### src/rtl/fetch_aligner.sv
// Aligns a 32-bit word fetch stream into RVC/RV32 instructions.
// A halfword buffer holds the upper half of a word so compressed and straddling instructions can be reassembled.
module fetch_aligner #(
  parameter logic [31:0] RESET_PC = 32'h0000_0000
) (
  input  logic        clk,
  input  logic        reset,
  input  logic [31:0] fetch_word,
  input  logic [31:0] fetch_pc,
  input  logic        fetch_valid,
  output logic        fetch_ready,
  input  logic        flush,
  input  logic [31:0] flush_pc,
  output logic [31:0] instr,
  output logic [31:0] instr_pc,
  output logic        instr_compressed,
  output logic        instr_valid,
  input  logic        instr_ready
);

  logic [15:0] hb_q, hb_d;
  logic [31:0] hb_pc_q, hb_pc_d;
  logic        hb_valid_q, hb_valid_d;
  logic        skip_low_q, skip_low_d;
  logic [31:0] instr_q, instr_d;
  logic [31:0] instr_pc_q, instr_pc_d;
  logic        instr_compressed_q, instr_compressed_d;
  logic        instr_valid_q, instr_valid_d;

  logic        load_en;
  logic        accept;
  logic        hb_comp;
  logic        word_comp;
  logic [31:0] upper_pc;
  logic [31:0] lower_pc;
  logic        unused_bits;

  assign unused_bits = ^{fetch_pc[1:0], flush_pc[0]};

  always_comb begin
    load_en   = !instr_valid_q || instr_ready;
    hb_comp   = hb_q[1:0] != 2'b11;
    word_comp = fetch_word[1:0] != 2'b11;
    upper_pc  = {fetch_pc[31:2], 2'b10};
    lower_pc  = {fetch_pc[31:2], 2'b00};

    // A word is taken only when the instruction it completes can be loaded,
    // except while dropping a low half, which never produces output.
    fetch_ready = 1'b0;
    if (!reset && !flush) begin
      if (hb_valid_q)
        fetch_ready = hb_comp ? 1'b0 : load_en;
      else if (skip_low_q)
        fetch_ready = 1'b1;
      else
        fetch_ready = load_en;
    end
    accept = fetch_valid && fetch_ready;

    hb_d               = hb_q;
    hb_pc_d            = hb_pc_q;
    hb_valid_d         = hb_valid_q;
    skip_low_d         = skip_low_q;
    instr_d            = instr_q;
    instr_pc_d         = instr_pc_q;
    instr_compressed_d = instr_compressed_q;
    instr_valid_d      = load_en ? 1'b0 : instr_valid_q;

    if (flush) begin
      instr_valid_d = 1'b0;
      hb_valid_d    = 1'b0;
      skip_low_d    = flush_pc[1];
    end else if (hb_valid_q) begin
      if (hb_comp) begin
        if (load_en) begin
          instr_d            = {16'h0000, hb_q};
          instr_pc_d         = hb_pc_q;
          instr_compressed_d = 1'b1;
          instr_valid_d      = 1'b1;
          hb_valid_d         = 1'b0;
        end
      end else if (accept) begin
        instr_d            = {fetch_word[15:0], hb_q};
        instr_pc_d         = hb_pc_q;
        instr_compressed_d = 1'b0;
        instr_valid_d      = 1'b1;
        hb_d               = fetch_word[31:16];
        hb_pc_d            = upper_pc;
      end
    end else if (skip_low_q) begin
      if (accept) begin
        hb_d       = fetch_word[31:16];
        hb_pc_d    = upper_pc;
        hb_valid_d = 1'b1;
        skip_low_d = 1'b0;
      end
    end else if (accept) begin
      instr_pc_d    = lower_pc;
      instr_valid_d = 1'b1;
      if (word_comp) begin
        instr_d            = {16'h0000, fetch_word[15:0]};
        instr_compressed_d = 1'b1;
        hb_d               = fetch_word[31:16];
        hb_pc_d            = upper_pc;
        hb_valid_d         = 1'b1;
      end else begin
        instr_d            = fetch_word;
        instr_compressed_d = 1'b0;
      end
    end
  end

  always_ff @(posedge clk) begin
    if (reset) begin
      hb_q               <= 16'h0000;
      hb_pc_q            <= 32'h0;
      hb_valid_q         <= 1'b0;
      skip_low_q         <= RESET_PC[1];
      instr_q            <= 32'h0;
      instr_pc_q         <= 32'h0;
      instr_compressed_q <= 1'b0;
      instr_valid_q      <= 1'b0;
    end else begin
      hb_q               <= hb_d;
      hb_pc_q            <= hb_pc_d;
      hb_valid_q         <= hb_valid_d;
      skip_low_q         <= skip_low_d;
      instr_q            <= instr_d;
      instr_pc_q         <= instr_pc_d;
      instr_compressed_q <= instr_compressed_d;
      instr_valid_q      <= instr_valid_d;
    end
  end

  assign instr            = instr_q;
  assign instr_pc         = instr_pc_q;
  assign instr_compressed = instr_compressed_q;
  assign instr_valid      = instr_valid_q;

endmodule

### config.mk
export PLATFORM = ihp-sg13g2
export DESIGN_NAME = fetch_aligner
export DESIGN_NICKNAME = d
export VERILOG_FILES = /design/src/rtl/fetch_aligner.sv
export SDC_FILE = /design/constraint.sdc
export NUM_CORES = 1
export LEC_CHECK = 0
export BUFFER_PORTS_ARGS = -buffer_cell sg13g2_buf_2
export CAP_MARGIN = 20
export CORE_MARGIN = 20
export CORE_UTILIZATION = 55
export CTS_CLUSTER_DIAMETER = 80
export DETAILED_ROUTE_END_ITERATION = 10
export HOLD_SLACK_MARGIN = 0.06
export PLACE_DENSITY = 0.83
export SYNTH_ARGS = -nofsm -noshare
export SYNTH_HDL_FRONTEND = slang
export SYNTH_SLANG_ARGS = --single-unit
### constraint.sdc
create_clock -name clk -period 1.5 [get_ports clk]
set_clock_uncertainty 0.05 [all_clocks]
set_input_delay 0.075 -clock clk [delete_from_list [all_inputs] [get_ports clk]]
set_output_delay 0.075 -clock clk [all_outputs]
set_load 0.03 [all_outputs]
# Word level (Yosys, flattened, before mapping)
# Index checks and enable logic that the tools add are counted.
[word_totals]
regBits = 116
[op_classes]
n_eq_ne = 6
mux = 52
bitwise = 1
n_reduce_logical = 13
[ops]
columns = ["cell", "n"]
rows = [
  ["$mux 32", 19],
  ["$mux 16", 6],
  ["$mux 1", 27],
  ["$ne 2x2->1 const B", 5],
  ["$reduce_bool 3->1", 2],
  ["$reduce_and 5->1", 1],
  ["$reduce_and 4->1", 1],
  ["$reduce_bool 2->1", 2],
  ["$logic_not 1->1", 3],
  ["$ne 3x3->1 const B", 1],
  ["$logic_and 1x1->1", 2],
  ["$reduce_or 2->1", 1],
  ["$logic_or 1x1->1", 1],
  ["$not 1->1", 1],
]

# Logic depth before layout (Yosys ltp)
# Gate-level depths: netlist of the first run.
[logic_depth]
word_depth = 10
mapped_depth = 8

# Worst setup path before layout of the first run
# Ideal clock, no wire load.
[synth_path]
kind = "reg-to-reg"
startpoint = "register instr_valid_q (netlist: instr_valid)"
endpoint = "register hb_pc_q[10]"
setup_ns = 0.122
arrival_ns = 1.046
required_time_ns = 1.328
setup_slack_ns = 0.282
stages_incl_launch_ff = 8
path_buffers = 3
cell_sequence = "dfrbpq_1 > nor2b_2 > a22oi_1 > and4_1 > buf_8 > buf_16 > buf_16 > mux2_1"
[synth_via]
elab_chain_len = 9
word_cells_on_any_way = 13
[synth_lines]
columns = ["item", "line_no", "source"]
rows = [
  ["start: declaration", "28", "logic instr_valid_q, instr_valid_d;"],
  ["start signal: assignment", "131", "instr_valid_q <= instr_valid_d;"],
  ["$logic_not 1->1 (*)", "41", "load_en = !instr_valid_q || instr_ready;"],
  ["$logic_or 1x1->1 (*)", "41", ""],
  ["$mux 1 (on tied branches)", "53, 52", ""],
  ["$mux 1 (*)", "51", "if (hb_valid_q)"],
  ["$mux 1 (*)", "50", "if (!reset && !flush) begin"],
  ["$logic_and 1x1->1 (*)", "58", "accept = fetch_valid && fetch_ready;"],
  ["$mux 32", "n/a", ""],
  ["$mux 32 (on tied branches)", "n/a", ""],
  ["$mux 32", "n/a", ""],
  ["end signal: assignment", "125", "hb_pc_q <= hb_pc_d;"],
  ["end: declaration", "22", "logic [31:0] hb_pc_q, hb_pc_d;"],
]
# Every way passes the cells marked *; elsewhere a longest branch is shown, timed or not. The select of a mux whose other input is x is not followed.
# A chain may end at the register's enable or synchronous reset.

# Final worst setup path of the first run
[layout_path]
startpoint = "register hb_valid_q"
endpoint = "register instr_pc_q[16] (netlist: instr_pc[16])"
[layout_via]
elab_chain_len = 5
word_cells_on_any_way = 9
[layout_lines]
columns = ["item", "line_no", "source"]
rows = [
  ["start: declaration", "23", "logic hb_valid_q, hb_valid_d;"],
  ["start signal: assignment", "126", "hb_valid_q <= hb_valid_d;"],
  ["$mux 1", "51", ""],
  ["$mux 1", "50", ""],
  ["$logic_and 1x1->1", "58", ""],
  ["$reduce_bool 2->1 (no line)", "n/a", ""],
  ["$reduce_and 5->1 (no line)", "n/a", ""],
  ["end signal: assignment", "129", "instr_pc_q <= instr_pc_d;"],
  ["end: declaration", "26", "logic [31:0] instr_pc_q, instr_pc_d;"],
]
# Several ways; a longest one is shown, not always the timed one.

==> impl_metrics.csv, run 1 <==
group,metric,value,unit
power,finalPower,9940,uW
global_routing,antenna_found_initial,0,
clocking,clkSlewWorstSetupHoldPaths,20,ps
floorplan,die_h,183,um
clocking,number_of_buffers_created_by_cts,49,
setup_path,worstPathRequired,1660,ps
power,comb_power_share,0.104,
power,switchingPower,1860,uW
status,run_status,"finished with violations",
route,routed-via-count,6161,
setup_path,worst_setup_path_startpoint,"hb_valid_q",
final_layout,fill_cells,683,
sta,timing_worst_slew_pin_value,351,ps
power,power.switching_fraction,0.187,
synth,netlist-cell-type-count,29,
final_layout,diodes,0,
synth,synthesis.area,11300,um2
sta,setup_viol_count_final,0,
sta,rsz_0062_raised_after_global_routing,"true",
sta,slew_violations,0,
route,metal2_length,15.8,mm
placed_design,dp.final_hpwl,19.0,mm
floorplan,total_number_of_placement_rows,37,
placed_design,postPlaceCellArea,13500,um2
setup_path,setup.reg_to_reg.worst_slack,50,ps
power,clkPwrFrac,0.447,
power,cell_internal_pwr,8080,uW
synth,seq_area_frac_synth,0.503,
floorplan,effective_utilization_at_floorplan,0.565,
setup_path,crit_path_end,"instr_pc[16]",
synth,synth.top_cell.area_share,0.503,
setup_path,worst_setup_path_start_kind,"register",
final_layout,final_area,16300,um2
route,detailroute.wirelength.metal4,1.78,mm
setup_path,series_of_cell_instances_along_the_critical_path,"buf_4 -> a21o_1 -> buf_2 -> buf_2 -> a21oi_1 -> nor3_1",
clocking,ctsLongestPathBuffers,3,
sta,maxSlewHeadroom,0.860,
setup_path,crit_fanout,8,
synth,synth_area_leader_cell,"sg13g2_dfrbpq_1",
hold_path,hold_path.class,"register to register",
sta,setup_tns,0,ps
global_routing,wire_length_of_the_first_global_routing_pass,43.6,mm
floorplan,die_area,33600,um2
route,post_drt_wl_per_cell,27.6,um
placed_design,gp_routability_congestion,0.561,
clocking,htree_num_levels,5,
setup_path,rr_endpoint,"instr_pc[16]",
setup_path,cp_num_buf_inv,3,
floorplan,ioPinCount,168,
route,routed_wl,28.7,mm
final_layout,layout-drive-gt1-share,0.207,
sta,achievable-frequency,690,MHz
setup_path,worst_setup_path_end_kind,"register",
synth,synthFlopType,"sg13g2_dfrbpq_1",
synth,yosys-top-cells-count,"sg13g2_dfrbpq_1 (116), sg13g2_nor2b_1 (110), sg13g2_nor3_1 (94)",
clocking,worst_skew_pair.late_latency,360,ps
floorplan,core_region_area,20000,um2
route,drt_iter0_drc,404,
route,drc,0,
route,route.antenna.remaining_nets,0,
setup_path,timing.critical_path.mode_cell,"sg13g2_buf_2",
route,dr_wl_metal3,11.2,mm
power,p_leak,0.393,uW
synth,synthesis.area_per_instance,18.3,um2
setup_path,cp_data_arrival_time,1610,ps
setup_path,criticalPathCategory,"register to register",
global_routing,grt_max_degree,17,
setup_path,crit_path_largest_cell_delay,240,ps
setup_path,worst_path_dominant_cell_family,"buffers and inverters",
setup_path,r2r-start,"hb_valid_q",
setup_path,critical-path-slowest-cell,"sg13g2_dfrbpq_1",
global_routing,grt-ovfl-total,0,
synth,synthMostInstantiatedCell,"sg13g2_dfrbpq_1",
clocking,tritoncts,"done",
synth,synthCells,618,
route,via_per_instance_ratio,5.92,
run,drv_cap,0,
power,powerDensity,609,nW/um2
sta,final.hold.worst_slack,237,ps
setup_path,r2r.worst_path.cells,6,
synth,netlist_top_cells_area,"sg13g2_dfrbpq_1 (50%), sg13g2_mux2_1 (14%), sg13g2_nor2b_1 (8.8%), sg13g2_nor3_1 (7.5%), sg13g2_a21oi_1 (4.7%)",
setup_path,critical_path_depth,6,
sta,min_period,1450,ps
final_layout,areaGrowthSynthToFinish,44.4,%
synth,synth-seq-cells,116,
floorplan,tapCellCount,0,
clocking,cts_root_buffer,"sg13g2_buf_8",
sta,fanout_violations,1,
status,failing_checks,"max-fanout violations",
clocking,numClockSinks,116,
power,power.share.sequential,0.448,
sta,final_min_period_over_clock_period,0.966,
power,max_vdd_drop,16.1,mV
synth,synthesis.yosys.warnings,1,
route,first_pass_drt_iterations,5,
floorplan,die_x,183,um
sta,hold_violations,0,
global_routing,first_global_vias,6191,
global_routing,gr-usage-all-layers,0.114,
placed_design,number_of_buffers_inserted_by_port_buffering,134,
final_layout,net_count_reported_at_finish,1132,
## how the worst min path moves through the flow
stage | from | endpoint | cells past startpoint
finish | instr[0] | instr[0] | 2
global route | fetch_word[1] | instr[17] | 4
CTS | instr[0] | instr[0] | 2
detailed placement | flush | hb_valid_q | 2
global placement | flush | hb_valid_q | 2
floorplan | flush_pc[1] | skip_low_q | 2
## sequential cells by signal (all words and copies together), names as in the netlist
register          cells
skip_low_q            1
hb_pc_q              32
instr                32
hb_valid_q            1
instr_compressed      1
instr_valid           1
hb_q                 16
instr_pc             32
## cell usage in the layout, fill, tap and decap left out, types with 17 or more instances in the layout
master | synthesis | routed
sg13g2_buf_2 | 15 | 148
sg13g2_buf_1 | 35 | 78
sg13g2_nor2b_1 | 110 | 109
sg13g2_dlygate4sd3_1 | 0 | 71
sg13g2_a21oi_1 | 59 | 59
sg13g2_buf_8 | 2 | 44
sg13g2_inv_1 | 5 | 17
sg13g2_o21ai_1 | 29 | 29
sg13g2_nor3_1 | 94 | 94
sg13g2_mux2_1 | 90 | 90
sg13g2_dfrbpq_1 | 116 | 116
sg13g2_tiehi | 1 | 116
## worst min-delay path, cell delays in order, from the launching register on
cell	delay (ps)
sg13g2_dfrbpq_1	170
sg13g2_a21oi_1	40
sg13g2_nor3_1	40
## area by class of cell
type / instances / area [um2] / share of cell area
clock inverters: 12 / 65.3 / 0.00400
flip-flops and latches: 116 / 5680 / 0.348
repair buffers: 310 / 3360 / 0.206
clock buffers: 49 / 1500 / 0.0922
tie cells: 116 / 842 / 0.0516
inverters: 5 / 27.2 / 0.00167
multi-input cells: 433 / 4840 / 0.296
## power by group through the flow
stage | registers (uW) | logic, uW | clock network (uW)
2_1_floorplan | 4550 | 512 | 0
3_3_place_gp | 4480 | 847 | 0
3_5_place_dp | 4480 | 870 | 0
4_1_cts | 4450 | 995 | 4450
5_1_grt | 4470 | 1110 | 4640
6_report | 4460 | 1040 | 4450
## per-stage QoR
step | setup slack, ps | cells | utilization
detailed placement | 90.9 | 902 | 0.675
global placement | 122 | 902 | 0.675
global route | -6.60 | 1041 | 0.816
finish | 51.0 | 1041 | 0.816
floorplan | 282 | 733 | -
CTS | 25.6 | 1034 | 0.812
## layer usage
layer,vias up,track usage,share of wire
Metal5,-,0,0.00028
Metal4,4,0.00820,0.062
Metal3,276,0.155,0.39
Metal2,2889,0.313,0.55
Metal1,2992,-,-
## cell families after synthesis
| logic type | Yosys count | synth area share |
|---|---|---|
| muxes | 90 | 0.144 |
| AOI/OAI and AO/OA | 106 | 0.0884 |
| and+or+nand+nor | 237 | 0.195 |
| buffers and inverters | 68 | 0.0689 |
| DFF | 116 | 0.503 |
| other | 1 | 0.000642 |
## what timing repair did
item,4_1_cts,5_1_grt
gates resized for setup,0,3
setup buffers,0,8
setup endpoints to repair,0,20
hold endpoints to repair,111,0
hold buffers,71,0
Note: power is estimated with default switching activity, not from simulation.
==> inputs of run 2 (changes only) <==
Settings changed: CTS_CLUSTER_SIZE set to 7.
Clock period 1.5 ns to 1.6 ns, I/O delays scaled along.
==> run 2 against run 1 <==
  * The run still ends with max-fanout violations unresolved
  * Die area is the same
  * Sequential share of layout area grew 0.35 points
  * Via count shrank 2.2%
  * Non-clock buffer count shrank 8
  * Critical path depth is the same
  * Power shrank 6.6%
  * Cell count shrank 0.77%
  * Worst setup slack gained 35 ps
  * Combinational power shrank 9%
  * Clock-buffer cell count is the same
  * Clock power shrank 6.5%
  * Final area shrank 0.99%
  * Critical endpoint is now instr[22]
  * Largest cell class unchanged
  * Highest routed layer unchanged
==> impl_metrics.csv, run 2 (synthesis results as in run 1) <==
group,metric,value,unit
power,finalPower,9290,uW
final_layout,mostFrequentLayoutCell,"sg13g2_buf_2",
route,routed_wl,28.1,mm
final_layout,most_frequent_cells_in_the_layout,"sg13g2_buf_2 (145), sg13g2_dfrbpq_1 (116), sg13g2_tiehi (116)",
setup_path,cp_data_arrival_time,1690,ps
clocking,cts_root_buffer,"sg13g2_buf_8",
sta,min_period,1510,ps
power,cell_internal_pwr,7560,uW
power,powerDensity,575,nW/um2
power,switchingPower,1730,uW
sta,achievable-frequency,660,MHz
final_layout,multi_input_area,4840,um2
clocking,number_of_buffers_created_by_cts,49,
power,max_vdd_drop,6.97,mV
floorplan,die_area,33600,um2
floorplan,tapCellCount,0,
final_layout,fill_cells,739,
global_routing,first_global_vias,6087,
sta,final_min_period_over_clock_period,0.947,
sta,timing_worst_slew_pin_value,395,ps
setup_path,worst_setup_path_end_kind,"register",
final_layout,final_cell_count_no_fill,1033,
placed_design,number_of_buffers_inserted_by_port_buffering,134,
setup_path,crit_fanout,8,
placed_design,gp_routability_congestion,0.567,
route,route.antenna.remaining_nets,0,
placed_design,placedCellCount,896,
final_layout,diodes,0,
global_routing,antenna_found_initial,0,
power,power.switching_fraction,0.186,
global_routing,grt-ovfl-total,0,
floorplan,ioPinCount,168,
route,dr_wl_metal3,10.9,mm
final_layout,regArea,5680,um2
route,post_drt_wl_per_cell,27.2,um
global_routing,gr-usage-all-layers,0.112,
setup_path,criticalPathCategory,"register to register",
sta,slew_violations,0,
route,drc,0,
power,p_leak,0.386,uW
route,routed-via-count,6024,
status,failing_checks,"max-fanout violations",
setup_path,critical-path-slowest-cell,"sg13g2_dlygate4sd3_1",
route,routed.top_layer,"Metal5",
route,via_per_instance_ratio,5.83,
power,power.share.sequential,0.450,
clocking,htree_num_levels,5,
clocking,worst_skew_pair.late_latency,360,ps
power,clkPwrFrac,0.448,
clocking,numClockSinks,116,
setup_path,crit_path_largest_cell_delay,390,ps
sta,maxSlewHeadroom,0.842,
clocking,clkSlewWorstSetupHoldPaths,20,ps
sta,setup_tns,0,ps
floorplan,effective_utilization_at_floorplan,0.565,
floorplan,total_number_of_placement_rows,37,
placed_design,dp.final_hpwl,18.9,mm
global_routing,grt_max_degree,17,
floorplan,die_x,183,um
status,run_status,"finished with violations",
clocking,ctsLongestPathBuffers,3,
route,metal2_length,15.6,mm
hold_path,hold_path.class,"register to register",
global_routing,wire_length_of_the_first_global_routing_pass,43.0,mm
final_layout,areaGrowthSynthToFinish,42.9,%
run,drv_cap,0,
route,drt_iter0_drc,483,
clocking,tritoncts,"done",
power,comb_power_share,0.102,
final_layout,net_count_reported_at_finish,1124,
sta,hold_violations,0,
floorplan,die_h,183,um
setup_path,worst_setup_path_start_kind,"register",
route,detailroute.wirelength.metal4,1.57,mm
sta,rsz_0062_raised_after_global_routing,"false",
sta,setup_viol_count_final,0,
sta,fanout_violations,1,
setup_path,series_of_cell_instances_along_the_critical_path,"buf_2 -> and3_2 -> buf_1 -> a22oi_1 -> dlygate4sd3_1 -> o21ai_1",
setup_path,worstPathRequired,1780,ps
final_layout,layout-drive-gt1-share,0.200,
route,first_pass_drt_iterations,5,
floorplan,core_region_area,20000,um2
## run 2: path summary, 6_finish.rpt
kind | from | endpoint | slack [ps] | cells past startpoint
setup / recovery | hb_valid_q | instr[22] | 90 | 6
hold / removal | hb_pc_q[0] | hb_pc_q[0] | 240 | 2
setup reg to reg | hb_valid_q | instr[22] | 90 | 6
hold reg to reg | hb_pc_q[0] | hb_pc_q[0] | 240 | 2
## run 2: power by group through the flow
stage               combinational, uW  sequential [uW]  clock (uW)
global route                     1010             4190        4340
global placement                  775             4200           0
floorplan                         480             4270           0
detailed placement                794             4200           0
CTS                               915             4180        4170
finish                            946             4180        4160
## run 2: what timing repair did
| item | 4_1_cts | 5_1_grt |
|---|---|---|
| setup endpoints to repair | 0 | 3 |
| setup buffers | 0 | 5 |
| endpoints found under the hold margin | 111 | 0 |
| resized for setup | 0 | 3 |
| hold buffers | 71 | 0 |
## run 2: through the flow
step / hold WS [ps] / utilization / worst slack, ps / area (um2)
finish: 238 / 0.807 / 85.6 / 16200
global route: 254 / 0.807 / 27.3 / 16200
CTS: 235 / 0.805 / 22.3 / 16100
detailed placement: 224 / 0.669 / 147 / 13400
global placement: 219 / 0.669 / 218 / 13400
floorplan: 140 / - / 382 / 12100
## run 2: worst max-delay path, delay by kind of cell, from the launching register on
kind                   cells  cell delay (ps)
AND/OR/NAND/NOR            1              230
AO/OA/AOI/OAI              2              170
buffers and inverters      3              680
flip-flops                 1              250
## run 2: routing by layer
metal | vias to the layer above | GRT usage
Metal4 | 2 | 0.00619
Metal2 | 2791 | 0.311
Metal5 | - | 0
Metal3 | 262 | 0.150
Metal1 | 2969 | -
## run 2: layout make-up
class,instances,area share
Timing Repair Buffer,302,0.198
Tie cell,116,0.0521
Clock inverter,12,0.00404
Multi-Input combinational cell,433,0.299
Clock buffer,49,0.0931
Inverter,5,0.00168
Sequential cell,116,0.352
==> inputs of run 3 (changes only) <==
==> constraint.sdc (replaced) <==
create_clock -name clk -period 1.6 [get_ports clk]
set_clock_uncertainty 0.05 [all_clocks]
set_input_delay 0.24 -clock clk [delete_from_list [all_inputs] [get_ports clk]]
set_output_delay 0.24 -clock clk [all_outputs]
set_load 0.03 [all_outputs]
==> run 3 against run 2 <==
  * The run still ends with max-fanout violations unresolved
  * Worst setup slack got worse by 71 ps
  * Clock power about the same
  * Hold slack got worse by 160 ps
  * Critical path type is now input port to register
  * Highest routed layer unchanged
==> impl_metrics.csv, run 3 (synthesis results as in run 1) <==
group,metric,value,unit
status,run_status,"finished with violations",
status,failing_checks,"max-fanout violations",
route,post_drt_wl_per_cell,26.6,um
placed_design,dp.final_hpwl,19.3,mm
route,routed-via-count,5681,
sta,min_period,1590,ps
final_layout,net_count_reported_at_finish,1074,
final_layout,most_frequent_cells_in_the_layout,"sg13g2_buf_2 (142), sg13g2_dfrbpq_1 (116), sg13g2_tiehi (116)",
route,drc,0,
global_routing,grt_max_degree,17,
final_layout,diodes,0,
clocking,cts_root_buffer,"sg13g2_buf_8",
global_routing,gr-usage-all-layers,0.104,
clocking,ctsLongestPathBuffers,3,
final_layout,areaGrowthSynthToFinish,35.6,%
clocking,worst_skew_pair.late_latency,370,ps
final_layout,final_cell_count_no_fill,983,
hold_path,hold-path-cell-count,3,
clocking,number_of_buffers_created_by_cts,49,
clocking,htree_num_levels,5,
power,p_leak,0.421,uW
route,route.antenna.remaining_nets,0,
floorplan,total_number_of_placement_rows,37,
sta,maxSlewHeadroom,0.893,
clocking,numClockSinks,116,
setup_path,setup.reg_to_reg.worst_slack,100,ps
floorplan,die_h,183,um
sta,timing_worst_slew_pin_value,267,ps
global_routing,antenna_found_initial,0,
power,comb_power_share,0.093,
hold_path,hold_path.class,"input port to register",
sta,setup_viol_count_final,0,
setup_path,worst_setup_path_start_kind,"input port",
floorplan,core_region_area,20000,um2
power,switchingPower,1700,uW
power,clkPwrFrac,0.452,
power,power.share.sequential,0.455,
setup_path,crit_fanout,8,
setup_path,worstPathRequired,1770,ps
floorplan,effective_utilization_at_floorplan,0.565,
setup_path,worst_setup_path_end_kind,"register",
global_routing,wire_length_of_the_first_global_routing_pass,39.8,mm
setup_path,cp_data_arrival_time,1760,ps
final_layout,mostFrequentLayoutCell,"sg13g2_buf_2",
sta,fanout_violations,1,
power,power.switching_fraction,0.185,
clocking,clkSlewWorstSetupHoldPaths,20,ps
global_routing,grt-ovfl-total,0,
global_routing,first_global_vias,5775,
final_layout,layout-drive-gt1-share,0.207,
sta,hold_violations,0,
placed_design,gp_routability_congestion,0.562,
sta,slew_violations,0,
sta,achievable-frequency,631,MHz
setup_path,criticalPathCategory,"input port to register",
power,max_vdd_drop,9.72,mV
placed_design,number_of_buffers_inserted_by_port_buffering,134,
run,drv_cap,0,
floorplan,ioPinCount,168,
power,cell_internal_pwr,7490,uW
placed_design,placedCellCount,899,
route,drt_iter0_drc,322,
sta,final_min_period_over_clock_period,0.991,
power,powerDensity,599,nW/um2
route,routed_wl,26.1,mm
final_layout,fill_cells,797,
clocking,tritoncts,"done",
floorplan,die_x,183,um
floorplan,tapCellCount,0,
floorplan,die_area,33600,um2
route,first_pass_drt_iterations,4,
final_layout,utilization,0.766,
route,via_per_instance_ratio,5.78,
setup_path,r2r.worst_path.cells,6,
-- run 3: timing repair --
action,4_1_cts,5_1_grt
hold buffers,16,5
setup endpoints to repair,0,28
endpoints found under the hold margin,14,5
gates resized for setup,0,3
setup buffers,0,2
-- run 3: power by group through the flow --
| stage | Sequential, uW | Clock, uW | Combinational (uW) |
|---|---|---|---|
| after floorplan | 4270 | 0 | 480 |
| after global placement | 4200 | 0 | 773 |
| after detailed placement | 4200 | 0 | 797 |
| after CTS | 4170 | 4170 | 832 |
| after global routing | 4180 | 4340 | 923 |
| final | 4180 | 4150 | 858 |
-- run 3: worst paths after layout --
path	startpoint	endpoint
setup / recovery	fetch_valid	instr_pc[13]
hold / removal	fetch_word[4]	instr[20]
setup reg to reg	hb_valid_q	hb_pc_q[30]
hold reg to reg	instr_pc[27]	instr_pc[27]
-- run 3: layout make-up --
type,instances,area (um2),share of cell area
inverter,5,27.2,0.00178
sequential,116,5680,0.371
tie,116,842,0.0549
multi-input combinational,433,4840,0.316
timing repair buffer,252,2370,0.154
clock inverter,12,65.3,0.00426
clock buffer,49,1500,0.0981
-- run 3: worst max-delay path, cell delays in order --
cell	delay, ps
sg13g2_dlygate4sd3_1	360
sg13g2_buf_2	120
sg13g2_nor2b_1	210
sg13g2_a21o_2	220
sg13g2_buf_1	200
sg13g2_buf_1	170
sg13g2_a21oi_1	100
sg13g2_nor3_1	140
-- run 3: metal layers --
metal	share of wire	global-route usage	wire length (um)	vias up
Metal2	0.56	0.276	14600	2627
Metal1	-	-	-	2868
Metal5	0.00088	0	23	-
Metal4	0.038	0.00524	991	2
Metal3	0.40	0.149	10600	184
-- run 3: stage by stage --
stage	setup WS, ps	power (uW)	hold WS, ps	cell area, um2	setup TNS (ps)
2_1_floorplan	382	4750	203	12100	0
3_3_place_gp	116	4970	220	13400	0
3_5_place_dp	35.8	5000	233	13400	0
4_1_cts	9.33	9170	64.5	15200	0
5_1_grt	-7.96	9450	62.2	15300	-15.1
6_report	14.7	9190	76.5	15300	0
